`src/rtl/ram82s21_pkg.sv`:
```
// Shared definitions for the 82S21 (32x2 write-while-read RAM) controller.
//   op encodings, FSM state type and the phase-counter width.
package ram82s21_pkg;

   localparam int unsigned CNT_W  = 4;
   localparam int unsigned ADDR_W = 5;
   localparam int unsigned DATA_W = 2;

   localparam logic [1:0] OP_READ  = 2'b00;
   localparam logic [1:0] OP_WRITE = 2'b01;
   localparam logic [1:0] OP_SWAP  = 2'b10;
   localparam logic [1:0] OP_NOP   = 2'b11;

   typedef enum logic [2:0] {
      ST_IDLE   = 3'd0,
      ST_SETUP  = 3'd1,
      ST_STROBE = 3'd2,
      ST_SAMPLE = 3'd3,
      ST_WPULSE = 3'd4,
      ST_HOLD   = 3'd5,
      ST_RESP   = 3'd6
   } state_e;

endpackage

```
`src/rtl/ram82s21_phase_timer.sv`:
```
// Phase duration timer: loads N-1 on entry to a timed phase, counts down,
// and flags the last cycle of the phase.
//   clk, reset_n  : clock, async active-low reset
//   load_i        : load load_val_i this edge (phase entry)
//   load_val_i    : phase length minus one
//   tc_c          : combinational terminal count (current cycle is the last)
module ram82s21_phase_timer
   import ram82s21_pkg::*;
(
   input  logic             clk,
   input  logic             reset_n,
   input  logic             load_i,
   input  logic [CNT_W-1:0] load_val_i,
   output logic             tc_c
);

   logic [CNT_W-1:0] cnt_q;
   logic [CNT_W-1:0] cnt_d;

   // Load has priority; otherwise count down and park at zero.
   always_comb begin
      cnt_d = cnt_q;
      if (load_i) begin
         cnt_d = load_val_i;
      end else if (cnt_q != '0) begin
         cnt_d = cnt_q - CNT_W'(1);
      end
   end

   always_ff @(posedge clk or negedge reset_n) begin
      if (!reset_n) begin
         cnt_q <= '0;
      end else begin
         cnt_q <= cnt_d;
      end
   end

   assign tc_c = (cnt_q == '0);

endmodule

```
`src/rtl/ram_82s21_ctl.sv`:
```
// Request sequencer for one 82S21 32x2 write-while-read RAM.
// Turns valid/ready read/write/swap/no-op requests into timed CE, address,
// STROBE, data-in and write-enable/write-clock pin sequences, and returns
// read data with a one-cycle rsp_valid pulse. All outputs are registered.
//   clk, reset_n              : clock, async active-low reset
//   req_valid/req_ready       : request handshake (accept on both high)
//   req_op/req_addr/req_wdata : operation, word address, write data
//   rsp_valid/rsp_data        : completion pulse, read data
//   ram_a/ram_i/ram_ce        : address, data-in, chip enable
//   ram_strobe                : read strobe (RAM latches on falling edge)
//   ram_we0_n/ram_we1_n/ram_wclk_n : active-low write enables and clock
//   ram_d                     : RAM data outputs
module ram_82s21_ctl
   import ram82s21_pkg::*;
#(
   parameter int unsigned SETUP_CYC  = 1,
   parameter int unsigned STROBE_CYC = 2,
   parameter int unsigned WE_CYC     = 2,
   parameter int unsigned HOLD_CYC   = 1
) (
   input  logic              clk,
   input  logic              reset_n,
   input  logic              req_valid,
   output logic              req_ready,
   input  logic [1:0]        req_op,
   input  logic [ADDR_W-1:0] req_addr,
   input  logic [DATA_W-1:0] req_wdata,
   output logic              rsp_valid,
   output logic [DATA_W-1:0] rsp_data,
   output logic [ADDR_W-1:0] ram_a,
   output logic [DATA_W-1:0] ram_i,
   output logic              ram_ce,
   output logic              ram_strobe,
   output logic              ram_we0_n,
   output logic              ram_we1_n,
   output logic              ram_wclk_n,
   input  logic [DATA_W-1:0] ram_d
);

   state_e            state_q, state_d;
   logic [1:0]        op_q, op_d;
   logic [ADDR_W-1:0] a_q, a_d;
   logic [DATA_W-1:0] i_q, i_d;
   logic [DATA_W-1:0] rsp_data_q, rsp_data_d;
   logic              req_ready_q, req_ready_d;
   logic              rsp_valid_q, rsp_valid_d;
   logic              ce_q, ce_d;
   logic              strobe_q, strobe_d;
   logic              we_n_q, we_n_d;

   logic              accept_c;
   logic              tmr_load_c;
   logic [CNT_W-1:0]  tmr_val_c;
   logic              tmr_tc_c;

   ram82s21_phase_timer u_timer (
      .clk        (clk),
      .reset_n    (reset_n),
      .load_i     (tmr_load_c),
      .load_val_i (tmr_val_c),
      .tc_c       (tmr_tc_c)
   );

   // Next state, captured request fields and next values of every output.
   // Outputs are decoded from the next state so the pins change on the same
   // edge as the state register.
   always_comb begin
      state_d    = state_q;
      op_d       = op_q;
      a_d        = a_q;
      i_d        = i_q;
      rsp_data_d = rsp_data_q;
      tmr_load_c = 1'b0;
      tmr_val_c  = '0;
      accept_c   = req_valid & req_ready_q;

      case (state_q)
         ST_IDLE: begin
            if (accept_c) begin
               op_d = req_op;
               if (req_op == OP_NOP) begin
                  state_d = ST_RESP;
               end else begin
                  state_d = ST_SETUP;
                  a_d     = req_addr;
                  i_d     = req_wdata;
               end
            end
         end
         ST_SETUP: begin
            if (tmr_tc_c) begin
               state_d = (op_q == OP_WRITE) ? ST_WPULSE : ST_STROBE;
            end
         end
         ST_STROBE: begin
            if (tmr_tc_c) begin
               state_d = ST_SAMPLE;
            end
         end
         ST_SAMPLE: begin
            // Strobe has just fallen; the RAM output is latched and stable.
            rsp_data_d = ram_d;
            state_d    = (op_q == OP_READ) ? ST_RESP : ST_WPULSE;
         end
         ST_WPULSE: begin
            if (tmr_tc_c) begin
               state_d = ST_HOLD;
            end
         end
         ST_HOLD: begin
            if (tmr_tc_c) begin
               state_d = ST_RESP;
            end
         end
         ST_RESP: begin
            state_d = ST_IDLE;
         end
         default: begin
            state_d = ST_IDLE;
         end
      endcase

      // Every timed phase differs from its predecessor, so a state change
      // is exactly a phase entry.
      if (state_d != state_q) begin
         tmr_load_c = 1'b1;
         case (state_d)
            ST_SETUP:  tmr_val_c = CNT_W'(SETUP_CYC - 1);
            ST_STROBE: tmr_val_c = CNT_W'(STROBE_CYC - 1);
            ST_WPULSE: tmr_val_c = CNT_W'(WE_CYC - 1);
            ST_HOLD:   tmr_val_c = CNT_W'(HOLD_CYC - 1);
            default:   tmr_val_c = '0;
         endcase
      end

      // Ops that read nothing report zero data.
      if ((state_d == ST_RESP) && ((op_d == OP_WRITE) || (op_d == OP_NOP))) begin
         rsp_data_d = '0;
      end

      req_ready_d = (state_d == ST_IDLE);
      rsp_valid_d = (state_d == ST_RESP);
      ce_d        = (state_d inside {ST_SETUP, ST_STROBE, ST_SAMPLE, ST_WPULSE, ST_HOLD});
      strobe_d    = (state_d == ST_STROBE);
      we_n_d      = (state_d != ST_WPULSE);
   end

   always_ff @(posedge clk or negedge reset_n) begin
      if (!reset_n) begin
         state_q     <= ST_IDLE;
         op_q        <= OP_READ;
         a_q         <= '0;
         i_q         <= '0;
         rsp_data_q  <= '0;
         req_ready_q <= 1'b0;
         rsp_valid_q <= 1'b0;
         ce_q        <= 1'b0;
         strobe_q    <= 1'b0;
         we_n_q      <= 1'b1;
      end else begin
         state_q     <= state_d;
         op_q        <= op_d;
         a_q         <= a_d;
         i_q         <= i_d;
         rsp_data_q  <= rsp_data_d;
         req_ready_q <= req_ready_d;
         rsp_valid_q <= rsp_valid_d;
         ce_q        <= ce_d;
         strobe_q    <= strobe_d;
         we_n_q      <= we_n_d;
      end
   end

   assign req_ready  = req_ready_q;
   assign rsp_valid  = rsp_valid_q;
   assign rsp_data   = rsp_data_q;
   assign ram_a      = a_q;
   assign ram_i      = i_q;
   assign ram_ce     = ce_q;
   assign ram_strobe = strobe_q;
   // Both write enables and the write clock share one pulse.
   assign ram_we0_n  = we_n_q;
   assign ram_we1_n  = we_n_q;
   assign ram_wclk_n = we_n_q;

endmodule

```
`config.mk`:
```
export PLATFORM = asap7
export DESIGN_NAME = ram_82s21_ctl
export DESIGN_NICKNAME = d
export VERILOG_FILES = /design/src/rtl/ram82s21_pkg.sv /design/src/rtl/ram82s21_phase_timer.sv /design/src/rtl/ram_82s21_ctl.sv
export SDC_FILE = /design/constraint.sdc
export NUM_CORES = 1
export LEC_CHECK = 0
export ABC_AREA = 0
export BUFFER_PORTS_ARGS = -buffer_cell BUFx2_ASAP7_75t_R
export CAP_MARGIN = 20
export CORE_UTILIZATION = 40
export CORNER = TC
export DETAILED_ROUTE_END_ITERATION = 12
export PLACE_DENSITY = 0.71
export SYNTH_ARGS = -nofsm -noshare
export SYNTH_HDL_FRONTEND = slang
export SYNTH_HIERARCHICAL = 1
export SYNTH_MINIMUM_KEEP_SIZE = 0
export SYNTH_SLANG_ARGS = --single-unit
```
`constraint.sdc`:
```
# times in ps, capacitances in fF
create_clock -name clk -period 450 [get_ports clk]
set_input_delay 90 -clock clk [delete_from_list [all_inputs] [get_ports clk]]
set_output_delay 90 -clock clk [all_outputs]
set_load 2 [all_outputs]
```
### Word-level counts from Yosys, hierarchy flattened

Cells that the tools add are included.

* flip-flop bits (word level): 23
* logic and storage cells: 61

* $add $sub $neg: 1
* equality and inequality tests: 17
* multiplexer cells: 18
* bitwise logic cells: 2
* reduce and logical (&&, ||, !) cells: 12

Operators by type and width (number)
* 3-bit 2-to-1 mux: 7
* 3-bit case mux with 6 select lines: 1
* 3-bit == test (second input constant): 5
* 3-bit by 2-bit == test with 1-bit output (second input constant): 4
* 2-bit 2-to-1 mux: 5
* 4-bit 2-to-1 mux: 2
* 3-bit by 1-bit == test with 1-bit output (second input constant): 2
* 3-bit zero test: 2
* 5-bit nonzero test: 1
* 2-bit by 1-bit == test with 1-bit output (second input constant): 2
* 2-bit == test (second input constant): 2
* 4-bit zero test: 1
* 2-bit nonzero test: 2
* 4-bit nonzero test: 1
* 4-bit by 1-bit subtractor with 4-bit output (second input constant): 1
* 1-bit 2-to-1 mux: 3
* 3-bit != test: 1
* 3-bit != test (second input constant): 1
* 3-bit AND reduction: 1
* 2-bit zero test: 1
* 2-bit OR reduction: 1
* 1-bit AND: 1
* 1-bit logical AND: 1
* 1-bit logical OR: 1
* 1-bit NOT: 1

### Depth between registers and ports, before layout

Gate-level depths: netlist of the first run.

* word-level depth: 9
* mapped depth: 10
* mapped depth without buffers: 9

### By module

Netlist of the first run, hierarchy kept.

By module, submodules not included
* ram_82s21_ctl: times used 1, cells each 116, area an instance 16.242 sq um, sequential area each 7.203 sq um
* ram82s21_phase_timer: times used 1, cells each 22, area an instance 3.149 sq um, sequential area each 1.516 sq um

### Least setup slack after synthesis of the first run

OpenSTA, ideal clock, no wires.

* path kind: input port to flip-flop
* start: input req_op[0]
* end: register u_timer.cnt_q[2]
* arrival: 345.1 ps
* slack: 84.1 ps
* stages: 9
* buffers on the path: 1
* cells stage by stage: AND2x2 -> OR4x1 -> BUFx4f -> AND2x2 -> XNOR2x1 -> OR3x1 -> INVx3 -> AND5x1 -> AO221x2

* cells in the longest elaborated chain, start to end: 7
* elaborated cells between the ends (all ways): 8
* those cells by class: eq/ne: 2; mux: 5; reduce/logical: 1

Ends and longest elaborated chain
* from (decl): RTL line ram_82s21_ctl.sv:25 `input logic [1:0] req_op,`
* 2-bit == test *: RTL line ram_82s21_ctl.sv:81 `if (req_op == OP_NOP) begin`
* 3-bit 2-to-1 mux *: RTL line ram_82s21_ctl.sv:81
* 3-bit 2-to-1 mux *: RTL line ram_82s21_ctl.sv:79 `if (accept_c) begin`
* 3-bit case mux with 6 select lines *: RTL line ram_82s21_ctl.sv:77 `case (state_q)`
* 3-bit != test *: RTL line ram_82s21_ctl.sv:125 `if (state_d != state_q) begin`
* 1-bit 2-to-1 mux *: RTL line ram_82s21_ctl.sv:125
* net tmr_load_c: RTL line ram_82s21_ctl.sv:52 `logic tmr_load_c;`
* 4-bit 2-to-1 mux or 2-bit nonzero test (tied branches)
* to (signal assigned): RTL line ram82s21_phase_timer.sv:34 `cnt_q <= cnt_d;`
* to (decl): RTL line ram82s21_phase_timer.sv:17 `logic [CNT_W-1:0] cnt_q;`

The timed path passes the listed nets; every way through them passes the cells marked *.
A chain may end at the register's enable or synchronous reset.

### Final worst setup path of the first run

* start: register state_q[1]
* end: register u_timer.cnt_q[2]

* cells in the longest elaborated chain, start to end: 5
* elaborated cells between the ends (all ways): 16
* those cells by class: eq/ne: 6; mux: 8; reduce/logical: 2

Ends and longest elaborated chain
* from (decl): RTL line ram_82s21_ctl.sv:40 `state_e state_q, state_d;`
* from (signal assigned): RTL line ram_82s21_ctl.sv:161 `state_q <= state_d;`
* 3-bit == test (tied with other cells): RTL line ram_82s21_ctl.sv:77
* 3-bit case mux with 6 select lines: RTL line ram_82s21_ctl.sv:77
* 3-bit != test *: RTL line ram_82s21_ctl.sv:125
* 1-bit 2-to-1 mux *: RTL line ram_82s21_ctl.sv:125
* net tmr_load_c: RTL line ram_82s21_ctl.sv:52
* 4-bit 2-to-1 mux or 2-bit nonzero test (tied branches)

Marked as above.

==> metrics, run 1 <==
number of hold buffers added after cts=0; fin. max-slew vios=0; Async S/R FF share, synth=100%; average instance area after synthesis=0.141 um2; result of the run=completed; total area of sequential cells=between 8 and 9 um2; Final Critical Period=396 ps; htree depth=1; y dimension of the die=approximately 9 um; reg-to-reg critical path endpoint=u_timer/cnt_q[2]$_DFFE_PN0P_; starting density of the core=approximately two fifths; Yosys reg bits=23; Top FF cell, synth=DFFASRHQNx1_ASAP7_75t_R; Worst VDD drop=~2.5 mV; Num Clock Sinks=23; wire per inst=1.29 um; GRT Residual Overflow=0; Synth Instances=138; Synth area leaders=DFFASRHQNx1_ASAP7_75t_R, NAND2x1_ASAP7_75t_R, OA21x2_ASAP7_75t_R; total track usage=4.85%; pin count of the biggest net entering global routing=24; source-to-sink clock delay at the later pin of the worst-skew pair=49 ps; DIE AREA=about 80 um2; cts bufs inserted=3; setup repair after global routing missed its margin=no; minimum setup slack after placement=around 62 ps; Setup Skew=around 4.9 ps; type of the setup path with the least slack=register to register; post-route ant nets=0; buffer depth of the longest clock path=2; area used by multi-input combinational logic=between 8 and 9 um2; die width=8.96 um; combined area of all synthesized cells=19.4 um2; Min Hold Slack=46.7 ps; Register-to-Register Setup Slack=~54 ps; drc violations=0; number of I/O pins=30; drt initial violations=28; total count of hold-check failures in the final report=0; clock tree root buffer cell=BUFx2_ASAP7_75t_R; Setup violations, final=0; fmax=2520 MHz; critical path capture point type=register; net total in the final layout=201; vias in the first global route=around 1200; Pre-Repair DR Iteration Count=4; post-route setup slack=53.8 ps; Final Power=0.000360 W; Area growth syn-to-layout=20.5%; kind of path behind the tightest hold check=input port to asynchronous set/reset pin; count of antenna diodes in the layout=0; share of the synthesized area in the top cell type=45.0%; maximum fanout encountered on the critical timing path=13; power per cell area=between 15000 and 20000 mW/mm2; startpoint type of the worst setup path=register; post-route setup TNS=0 ps; number of warnings issued by yosys=33; Port Buf Inserts=29; fill cell count=between 200 and 300; wire length on M3=approximately 160 um; Core Area=between 40 and 50 um2; routability congestion estimate=roughly 0.50; Data arrival, critical path=between 400 and 500 ps; sum of routed wire length over all layers=304 um; worst-case reg-to-reg path depth=7; Worst setup startpoint=state_q[1]$_DFF_PN0_; start of the worst register-to-register path=state_q[1]$_DFF_PN0_; post-CTS setup repair buffer count=0; Netlist cell types=39; average via count per standard cell=5.51; TritonCTS clock tree=done; number of maximum-capacitance constraint violations=0; worst slew margin relative to its limit=~65%; M2 wire length=110 um; global-route wire length before repair=~500 um; M4 Routed Length=20 um; half-perimeter wire length after detailed placement=245 um; worst path required time=just under 500 ps; cell type contributing the most total cell area after synthesis=DFFASRHQNx1_ASAP7_75t_R; final clock period utilization by the worst path=between 80% and 90%; Slew @ Worst Pin=111 ps; sequential area share after synthesis=45.0%; number of vias after detailed routing=1301; num rows=25; clock slew at the register clock pins of the worst setup and hold paths=41 ps; Leakage Power=around 15 nW; post-cts gate resize count=0; ratio of cells with drive above 1 in the final layout=between 30% and 40%
## power breakdown
part,leakage [nW],internal (W),switching (W)
Combinational,10.5,0.000103,0.0000985
Sequential,4.09,0.000101,0.0000304
Clock,0.307,0.00000805,0.0000193
Total,14.9,0.000212,0.000148
## worst max-delay path, stage by stage, from the launching register on
cell	delay, ps
DFFASRHQNx1_ASAP7_75t_R	112
AND3x1_ASAP7_75t_R	38
AND4x1_ASAP7_75t_R	64
NOR3x1_ASAP7_75t_R	31
OR3x1_ASAP7_75t_R	53
INVx3_ASAP7_75t_R	17
AND5x1_ASAP7_75t_R	42
AO221x2_ASAP7_75t_R	22
## worst max-delay path by stage
stage | to | slack [ps] | cells after the start
floorplan | u_timer/cnt_q[2]$_DFFE_PN0P_ | 84 | 9
global placement | u_timer/cnt_q[2]$_DFFE_PN0P_ | 66 | 7
detailed placement | u_timer/cnt_q[2]$_DFFE_PN0P_ | 62 | 7
CTS | u_timer/cnt_q[2]$_DFFE_PN0P_ | 55 | 7
global route | u_timer/cnt_q[2]$_DFFE_PN0P_ | 45 | 7
finish | u_timer/cnt_q[2]$_DFFE_PN0P_ | 54 | 7
## logic make-up (layout without fill, tap and decap cells)
group                  after synthesis  after routing  share of synthesized area [%]
flip-flops                          23             23                           45.0
AND/OR/NAND/NOR                     47             47                           24.7
AO/OA/AOI/OAI                       27             27                           15.9
other                                3             26                          0.677
buffers and inverters               36             61                           12.0
XOR/XNOR                             2              2                           1.73
## cell type report
class,count,share of cell area (%)
Clock buffer,3,0.936
Sequential cell,23,37.3
Clock inverter,1,0.375
Tie cell,26,4.87
Tap cell,50,6.24
Inverter,27,5.62
Timing Repair Buffer,30,9.43
Multi-Input combinational cell,76,35.2
## through the flow
step	utilization, %	instances	instance area [um2]
final	50.1	236	23.4
after global placement	49.4	232	23.1
after CTS	50.1	236	23.4
after floorplan	-	161	20.4
after global routing	50.1	236	23.4
after detailed placement	49.4	232	23.1
## sequential cells by signal, summed over array words and instances (netlist names)
register       count
rsp_data           2
ram_strobe         1
rsp_valid          1
ram_i              2
op_q               2
ram_wclk_n         1
ram_ce             1
ram_a              5
req_ready          1
u_timer/cnt_q      4
state_q            3
## layer usage
| layer | global-route usage (%) | vias up | part of all wire, % |
|---|---|---|---|
| M1 | - | 513 | - |
| M4 | 1.10 | 24 | 6.6 |
| M7 | 0 | - | 0 |
| M3 | 9.93 | 61 | 51 |
| M6 | 0 | 0 | 0 |
| M2 | 10.2 | 703 | 36 |
| M5 | 2.42 | 0 | 5.3 |
## synthesized netlist by cell type, drive strengths merged, types with 3 or more instances
library cell and n:
INV 27, DFFASRHQN 23, NAND2 14, OA21 11, BUF 9, OR3 7, AND4 6, AND2 5
OA211 5, AO21 4, AND3 3, NOR2 3, OR4 3
## cells in the final DEF (no fill, tap or decap), drive strengths merged, types with 3 or more instances in the layout
master,synthesis,final
BUF,9,33
INV,27,28
DFFASRHQN,23,23
TIEHI,2,23
NAND2,14,14
OA21,11,11
OR3,7,7
AND4,6,6
AND2,5,5
OA211,5,5
AO21,4,4
NOR2,3,3
TIELO,1,3
OR4,3,3
AND3,3,3
Note: power is estimated with default switching activity, not from simulation.
==> run 2, diff against run 1 <==
--- a/config.mk
+++ b/config.mk
@@ -8,10 +8,12 @@
 export ABC_AREA = 0
 export BUFFER_PORTS_ARGS = -buffer_cell BUFx2_ASAP7_75t_R
 export CAP_MARGIN = 20
-export CORE_UTILIZATION = 40
+export CELL_PAD_IN_SITES_DETAIL_PLACEMENT = 2
+export CELL_PAD_IN_SITES_GLOBAL_PLACEMENT = 2
+export CORE_UTILIZATION = 36
 export CORNER = TC
 export DETAILED_ROUTE_END_ITERATION = 12
-export PLACE_DENSITY = 0.71
+export PLACE_DENSITY = 0.89
 export SYNTH_ARGS = -nofsm -noshare
 export SYNTH_HDL_FRONTEND = slang
 export SYNTH_HIERARCHICAL = 1
==> run 2 against run 1 <==
  * Sequential power hardly changed
  * Global-route usage grew 0.83 points
  * Critical path depth unchanged
  * Critical endpoint unchanged
  * Design area rose by 0.25%
  * Clock-buffer cell count stayed put
  * Register-to-register slack worse by 8 ps
  * Total power up 1.7%
==> metrics, run 2 (synthesis gave the netlist of run 1 again) <==
result of the run=completed (unchanged); sum of routed wire length over all layers=387 um (was 304 um); slowest cell delay on critical path=114 ps (was 112 ps); TritonCTS clock tree=done (unchanged); maximum fanout encountered on the critical timing path=13 (unchanged); kind of path behind the tightest hold check=input port to asynchronous set/reset pin (unchanged); Leakage Power=14.9 nW (unchanged); starting density of the core=37.9% (was 41.6%); post-cts gate resize count=0 (unchanged); routability congestion estimate=0.511 (was 0.500); number of maximum-capacitance constraint violations=0 (unchanged); die width=9.34 um (was 8.96 um); number of hold buffers added after cts=0 (unchanged); drc violations=0 (unchanged); post-route setup TNS=0 ps (unchanged); fmax=2470 MHz (was 2520 MHz); depth of the critical timing path with buffers and inverters included=7 (unchanged); Area growth syn-to-layout=20.8% (was 20.5%); number of flip-flops under the largest register name=5 (unchanged); source-to-sink clock delay at the later pin of the worst-skew pair=50 ps (was 49 ps); most frequent standard cell in the layout excluding fill and tap cells=BUFx2_ASAP7_75t_R (unchanged); Worst VDD drop=2.32 mV (was 2.50 mV); type of the setup path with the least slack=register to register (unchanged); worst-case reg-to-reg path depth=7 (unchanged); total count of hold-check failures in the final report=0 (unchanged); post-CTS setup repair buffer count=0 (unchanged); number of vias after detailed routing=1336 (was 1301); switching portion of total power=42.1% (was 41.1%); setup repair after global routing missed its margin=no (unchanged); worst slew margin relative to its limit=63.6% (was 65.3%); clock tree root buffer cell=BUFx2_ASAP7_75t_R (unchanged); Slew @ Worst Pin=116 ps (was 111 ps); critical-path cell list=AND3x1, AND4x1, NOR3x1, OR3x1, INVx3, AND5x1, AO221x2 (unchanged); DIE AREA=87.2 um2 (was 80.3 um2); count of antenna diodes in the layout=0 (unchanged); internal power contribution=0.000212 W (about the same); number of I/O pins=30 (unchanged); pin count of the biggest net entering global routing=24 (unchanged); num rows=26 (was 25); Setup Skew=5.24 ps (was 4.89 ps); critical path capture point type=register (unchanged); sequential fraction of design power=36.3% (was 36.4%); post-route ant nets=0 (unchanged); htree depth=1 (unchanged); net total in the final layout=201 (unchanged); relative contribution of the clock network to total power=7.7% (was 7.6%); ratio of cells with drive above 1 in the final layout=39.2% (unchanged); GRT Residual Overflow=0 (unchanged); Setup violations, final=0 (unchanged); wire per inst=1.63 um (was 1.29 um); startpoint type of the worst setup path=register (unchanged); Final Critical Period=404 ps (was 396 ps); Final Power=0.000366 W (was 0.000360 W); highest-count cells in the layout ignoring fill and taps=BUFx2_ASAP7_75t_R, DFFASRHQNx1_ASAP7_75t_R, TIEHIx1_ASAP7_75t_R, INVx1_ASAP7_75t_R, NAND2x1_ASAP7_75t_R (unchanged); global-route wire length before repair=633 um (was 498 um); worst path required time=484 ps (was 483 ps); kind of cell with the highest combined delay on the critical path=simple AND/OR/NAND/NOR gates (unchanged); cts bufs inserted=3 (unchanged); CP bufs+invs=1 (unchanged); half-perimeter wire length after detailed placement=310 um (was 245 um); average via count per standard cell=5.61 (was 5.51); power per cell area=15600 mW/mm2 (was 15400 mW/mm2); Data arrival, critical path=439 ps (was 429 ps); y dimension of the die=9.34 um (was 8.96 um); Port Buf Inserts=29 (unchanged); Num Clock Sinks=23 (unchanged); clock slew at the register clock pins of the worst setup and hold paths=43 ps (was 41 ps); switching power of the nets=0.000154 W (was 0.000148 W); dpl cells=234 (was 232); total track usage=5.68% (was 4.85%); buffer depth of the longest clock path=2 (unchanged); Cell Count, Final, Fillers Out=238 (was 236); Core Area=51.2 um2 (was 46.7 um2); Slowest cell on crit path=DFFASRHQNx1_ASAP7_75t_R (unchanged); fin. max-slew vios=0 (unchanged); Min Hold Slack=45.4 ps (was 46.7 ps); Gate power share=56.0% (about the same); final clock period utilization by the worst path=89.8% (was 88.0%); Pre-Repair DR Iteration Count=3 (was 4); vias in the first global route=1390 (was 1212); drt initial violations=20 (was 28)
-- run 2: cell counts in the layout (fill, tap and decap cells not counted) --
No cell type changed its count.
-- run 2: layout make-up --
| type | count | area [um2] |
|---|---|---|
| Tap cell | 52 | 1.52 |
| Multi-Input combinational cell | 76 | 8.22 |
| Clock inverter | 1 | 0.0875 |
| Timing Repair Buffer | 30 | 2.20 |
| Fill cell | 337 | 27.8 |
| Tie cell | 26 | 1.14 |
| Clock buffer | 3 | 0.219 |
| Sequential cell | 23 | 8.72 |
| Inverter | 27 | 1.31 |
-- run 2: per-layer routing --
metal | wire [um] | global-route usage (%) | up-vias
M1 | - | - | 512
M2 | 133 | 11.0 | 746
M3 | 209 | 12.3 | 54
M6 | 0 | 0 | 0
M7 | 0 | 0 | -
M5 | 22 | 2.94 | 0
M4 | 22 | 1.31 | 24
-- run 2: stage by stage --
| stage | utilization [%] | area (um2) | worst slack (ps) |
|---|---|---|---|
| 6_report | 45.8 | 23.4 | 45.7 |
| 5_1_grt | 45.8 | 23.4 | 37.4 |
| 4_1_cts | 45.8 | 23.4 | 46.0 |
| 3_5_place_dp | 45.2 | 23.1 | 55.3 |
| 3_3_place_gp | 45.2 | 23.1 | 64.5 |
| 2_1_floorplan | - | 20.4 | 84.1 |
-- run 2: worst register-to-register path: stages, from the launching register on --
cell and delay [ps]:
DFFASRHQNx1_ASAP7_75t_R 114, AND3x1_ASAP7_75t_R 42, AND4x1_ASAP7_75t_R 64, NOR3x1_ASAP7_75t_R 32, OR3x1_ASAP7_75t_R 52, INVx3_ASAP7_75t_R 18
AND5x1_ASAP7_75t_R 43, AO221x2_ASAP7_75t_R 23
-- run 2: worst paths after layout --
check / startpoint / endpoint / slack [ps]
min in group clk: req_wdata[0] / ram_i[0]$_DFFE_PN0P_ / 54
hold reg to reg: ram_a[1]$_DFFE_PN0P_ / ram_a[1]$_DFFE_PN0P_ / 68
max in group asynchronous: reset_n / ram_wclk_n$_DFF_PN1_ / 347
hold / removal: reset_n / ram_a[4]$_DFFE_PN0P_ / 45
setup / recovery: state_q[1]$_DFF_PN0_ / u_timer/cnt_q[2]$_DFFE_PN0P_ / 46
setup reg to reg: state_q[1]$_DFF_PN0_ / u_timer/cnt_q[2]$_DFFE_PN0P_ / 46
-- run 2: power by group through the flow --
stage | registers, W | clock network, W | logic (W)
final | 0.000133 | 0.0000281 | 0.000205
after global routing | 0.000135 | 0.0000305 | 0.000215
after CTS | 0.000133 | 0.0000288 | 0.000207
after detailed placement | 0.000136 | 0 | 0.000205
after global placement | 0.000134 | 0 | 0.000201
after floorplan | 0.000124 | 0 | 0.000186
==> run 3, diff against run 2 <==
--- a/config.mk
+++ b/config.mk
@@ -13,7 +13,7 @@
 export CORE_UTILIZATION = 36
 export CORNER = TC
 export DETAILED_ROUTE_END_ITERATION = 12
-export PLACE_DENSITY = 0.89
+export PLACE_DENSITY_LB_ADDON = 0.1
 export SYNTH_ARGS = -nofsm -noshare
 export SYNTH_HDL_FRONTEND = slang
 export SYNTH_HIERARCHICAL = 1
==> run 3 against run 2 <==
  * Die area unchanged
  * Setup slack improved by 1.6 ps
  * Clock-buffer cell count unchanged
  * Via count fell by 0.67%
  * Combinational power about the same
  * Total power fell by 0.23%
  * Critical path type unchanged
  * Flip-flop and latch count is the same
  * Sequential power hardly changed
==> metrics, run 3 (synthesis gave the netlist of run 1 again) <==
Port Buf Inserts=29 (unchanged); num rows=26 (unchanged); slowest cell delay on critical path=114 ps (about the same); Worst setup startpoint=state_q[1]$_DFF_PN0_ (unchanged); start of the worst register-to-register path=state_q[1]$_DFF_PN0_ (unchanged); worst path required time=484 ps (about the same); number of flip-flops under the largest register name=5 (unchanged); number of maximum-capacitance constraint violations=0 (unchanged); number of I/O pins=30 (unchanged); CP bufs+invs=1 (unchanged); DIE AREA=87.2 um2 (unchanged); Setup Skew=5.16 ps (was 5.24 ps); count of antenna diodes in the layout=0 (unchanged); half-perimeter wire length after detailed placement=319 um (was 310 um); htree depth=1 (unchanged); die width=9.34 um (unchanged); setup repair after global routing missed its margin=no (unchanged); Slowest cell on crit path=DFFASRHQNx1_ASAP7_75t_R (unchanged); type of the setup path with the least slack=register to register (unchanged); kind of path behind the tightest hold check=input port to asynchronous set/reset pin (unchanged); drt initial violations=41 (was 20); total track usage=5.79% (was 5.68%); Core Area=51.2 um2 (unchanged); final clock period utilization by the worst path=89.5% (was 89.8%); worst slew margin relative to its limit=63.4% (was 63.6%); critical path capture point type=register (unchanged); average via count per standard cell=5.58 (was 5.61); internal power contribution=0.000212 W (about the same); post-route setup TNS=0 ps (unchanged); global-route wire length before repair=640 um (was 633 um); total count of hold-check failures in the final report=0 (unchanged); Slew @ Worst Pin=117 ps (was 116 ps); post-CTS setup repair buffer count=0 (unchanged); buffer depth of the longest clock path=2 (unchanged); number of hold buffers added after cts=0 (unchanged); highest-count cells in the layout ignoring fill and taps=BUFx2_ASAP7_75t_R, DFFASRHQNx1_ASAP7_75t_R, TIEHIx1_ASAP7_75t_R, INVx1_ASAP7_75t_R, NAND2x1_ASAP7_75t_R (unchanged); Register-to-Register Setup Slack=47 ps (was 46 ps); y dimension of the die=9.34 um (unchanged); minimum setup slack after placement=55.2 ps (was 55.3 ps); M4 Routed Length=19 um (was 22 um); vias in the first global route=1326 (was 1390); Worst VDD drop=2.30 mV (was 2.32 mV); post-cts gate resize count=0 (unchanged); sequential fraction of design power=36.3% (about the same); M2 wire length=160 um (was 133 um); Leakage Power=14.9 nW (unchanged); wire length on M3=191 um (was 209 um); fmax=2480 MHz (was 2470 MHz); power per cell area=15600 mW/mm2 (about the same); Final Critical Period=403 ps (was 404 ps); post-route ant nets=0 (unchanged); number of vias after detailed routing=1327 (was 1336); fill cell count=346 (was 337); Final Power=0.000365 W (was 0.000366 W); fin. max-slew vios=0 (unchanged); ratio of cells with drive above 1 in the final layout=39.2% (unchanged); routability congestion estimate=0.536 (was 0.511); most frequent standard cell in the layout excluding fill and tap cells=BUFx2_ASAP7_75t_R (unchanged); starting density of the core=37.9% (unchanged); Pre-Repair DR Iteration Count=3 (unchanged); result of the run=completed (unchanged); Setup violations, final=0 (unchanged); source-to-sink clock delay at the later pin of the worst-skew pair=50 ps (about the same); clock tree root buffer cell=BUFx2_ASAP7_75t_R (unchanged); sum of routed wire length over all layers=389 um (was 387 um); post-route setup slack=47.4 ps (was 45.7 ps); critical-path cell list=AND3x1, AND4x1, NOR3x1, OR3x1, INVx3, AND5x1, AO221x2 (unchanged); relative contribution of the clock network to total power=7.5% (was 7.7%); clock slew at the register clock pins of the worst setup and hold paths=42 ps (was 43 ps); switching power of the nets=0.000153 W (was 0.000154 W); kind of cell with the highest combined delay on the critical path=simple AND/OR/NAND/NOR gates (unchanged); Area growth syn-to-layout=20.8% (unchanged); Data arrival, critical path=437 ps (was 439 ps); cts bufs inserted=3 (unchanged); Num Clock Sinks=23 (unchanged); net total in the final layout=201 (unchanged); Gate power share=56.2% (was 56.0%); GRT Residual Overflow=0 (unchanged); drc violations=0 (unchanged); pin count of the biggest net entering global routing=24 (unchanged); cell area reported after detailed placement=23.1 um2 (unchanged); TritonCTS clock tree=done (unchanged); maximum fanout encountered on the critical timing path=13 (unchanged); wire per inst=1.63 um (about the same); startpoint type of the worst setup path=register (unchanged); final design area excluding fillers=23.4 um2 (unchanged); switching portion of total power=41.9% (was 42.1%)
[run 3: cell counts in the layout (fill, tap and decap cells not counted)]
No cell type changed its count.
[run 3: path summary, 6_finish.rpt]
check                           cells after the start                           end
worst min register to register                      2          ram_a[0]$_DFFE_PN0P_
max in group asynchronous                           1          ram_wclk_n$_DFF_PN1_
worst min-delay path                                1          ram_a[2]$_DFFE_PN0P_
min in group clk                                    2          ram_a[2]$_DFFE_PN0P_
worst max register to register                      7  u_timer/cnt_q[2]$_DFFE_PN0P_
worst max-delay path                                7  u_timer/cnt_q[2]$_DFFE_PN0P_
[run 3: routing by layer]
metal  up-vias  GRT usage [%]  part of all wire, %
M7           -              0                    0
M6           0              0                    0
M5           0           2.40                  4.6
M4          18           1.41                  4.9
M3          53           11.9                   49
M2         744           12.5                   41
M1         512              -                    -
[run 3: cell type report]
type                    instances  area [um2]  area share, %
clock buffers                   3       0.219          0.934
flip-flops and latches         23        8.72           37.2
multi-input cells              76        8.22           35.1
inverters                      27        1.31           5.60
clock inverters                 1      0.0875          0.374
repair buffers                 30        2.20           9.40
well taps                      52        1.52           6.48
tie cells                      26        1.14           4.86
[run 3: stage by stage]
stage / std cells / hold slack [ps] / util, %
finish: 238 / 44.5 / 45.8
detailed placement: 234 / 71.4 / 45.2
global placement: 234 / 70.4 / 45.2
CTS: 238 / 45.7 / 45.8
global route: 238 / 44.3 / 45.8
floorplan: 161 / 63.3 / -
[run 3: power groups by stage]
stage	sequential, W	combinational, W	clock, W
2_1_floorplan	0.000124	0.000186	0
3_3_place_gp	0.000134	0.000202	0
3_5_place_dp	0.000135	0.000207	0
4_1_cts	0.000133	0.000207	0.0000289
5_1_grt	0.000135	0.000217	0.0000298
6_report	0.000132	0.000205	0.0000276
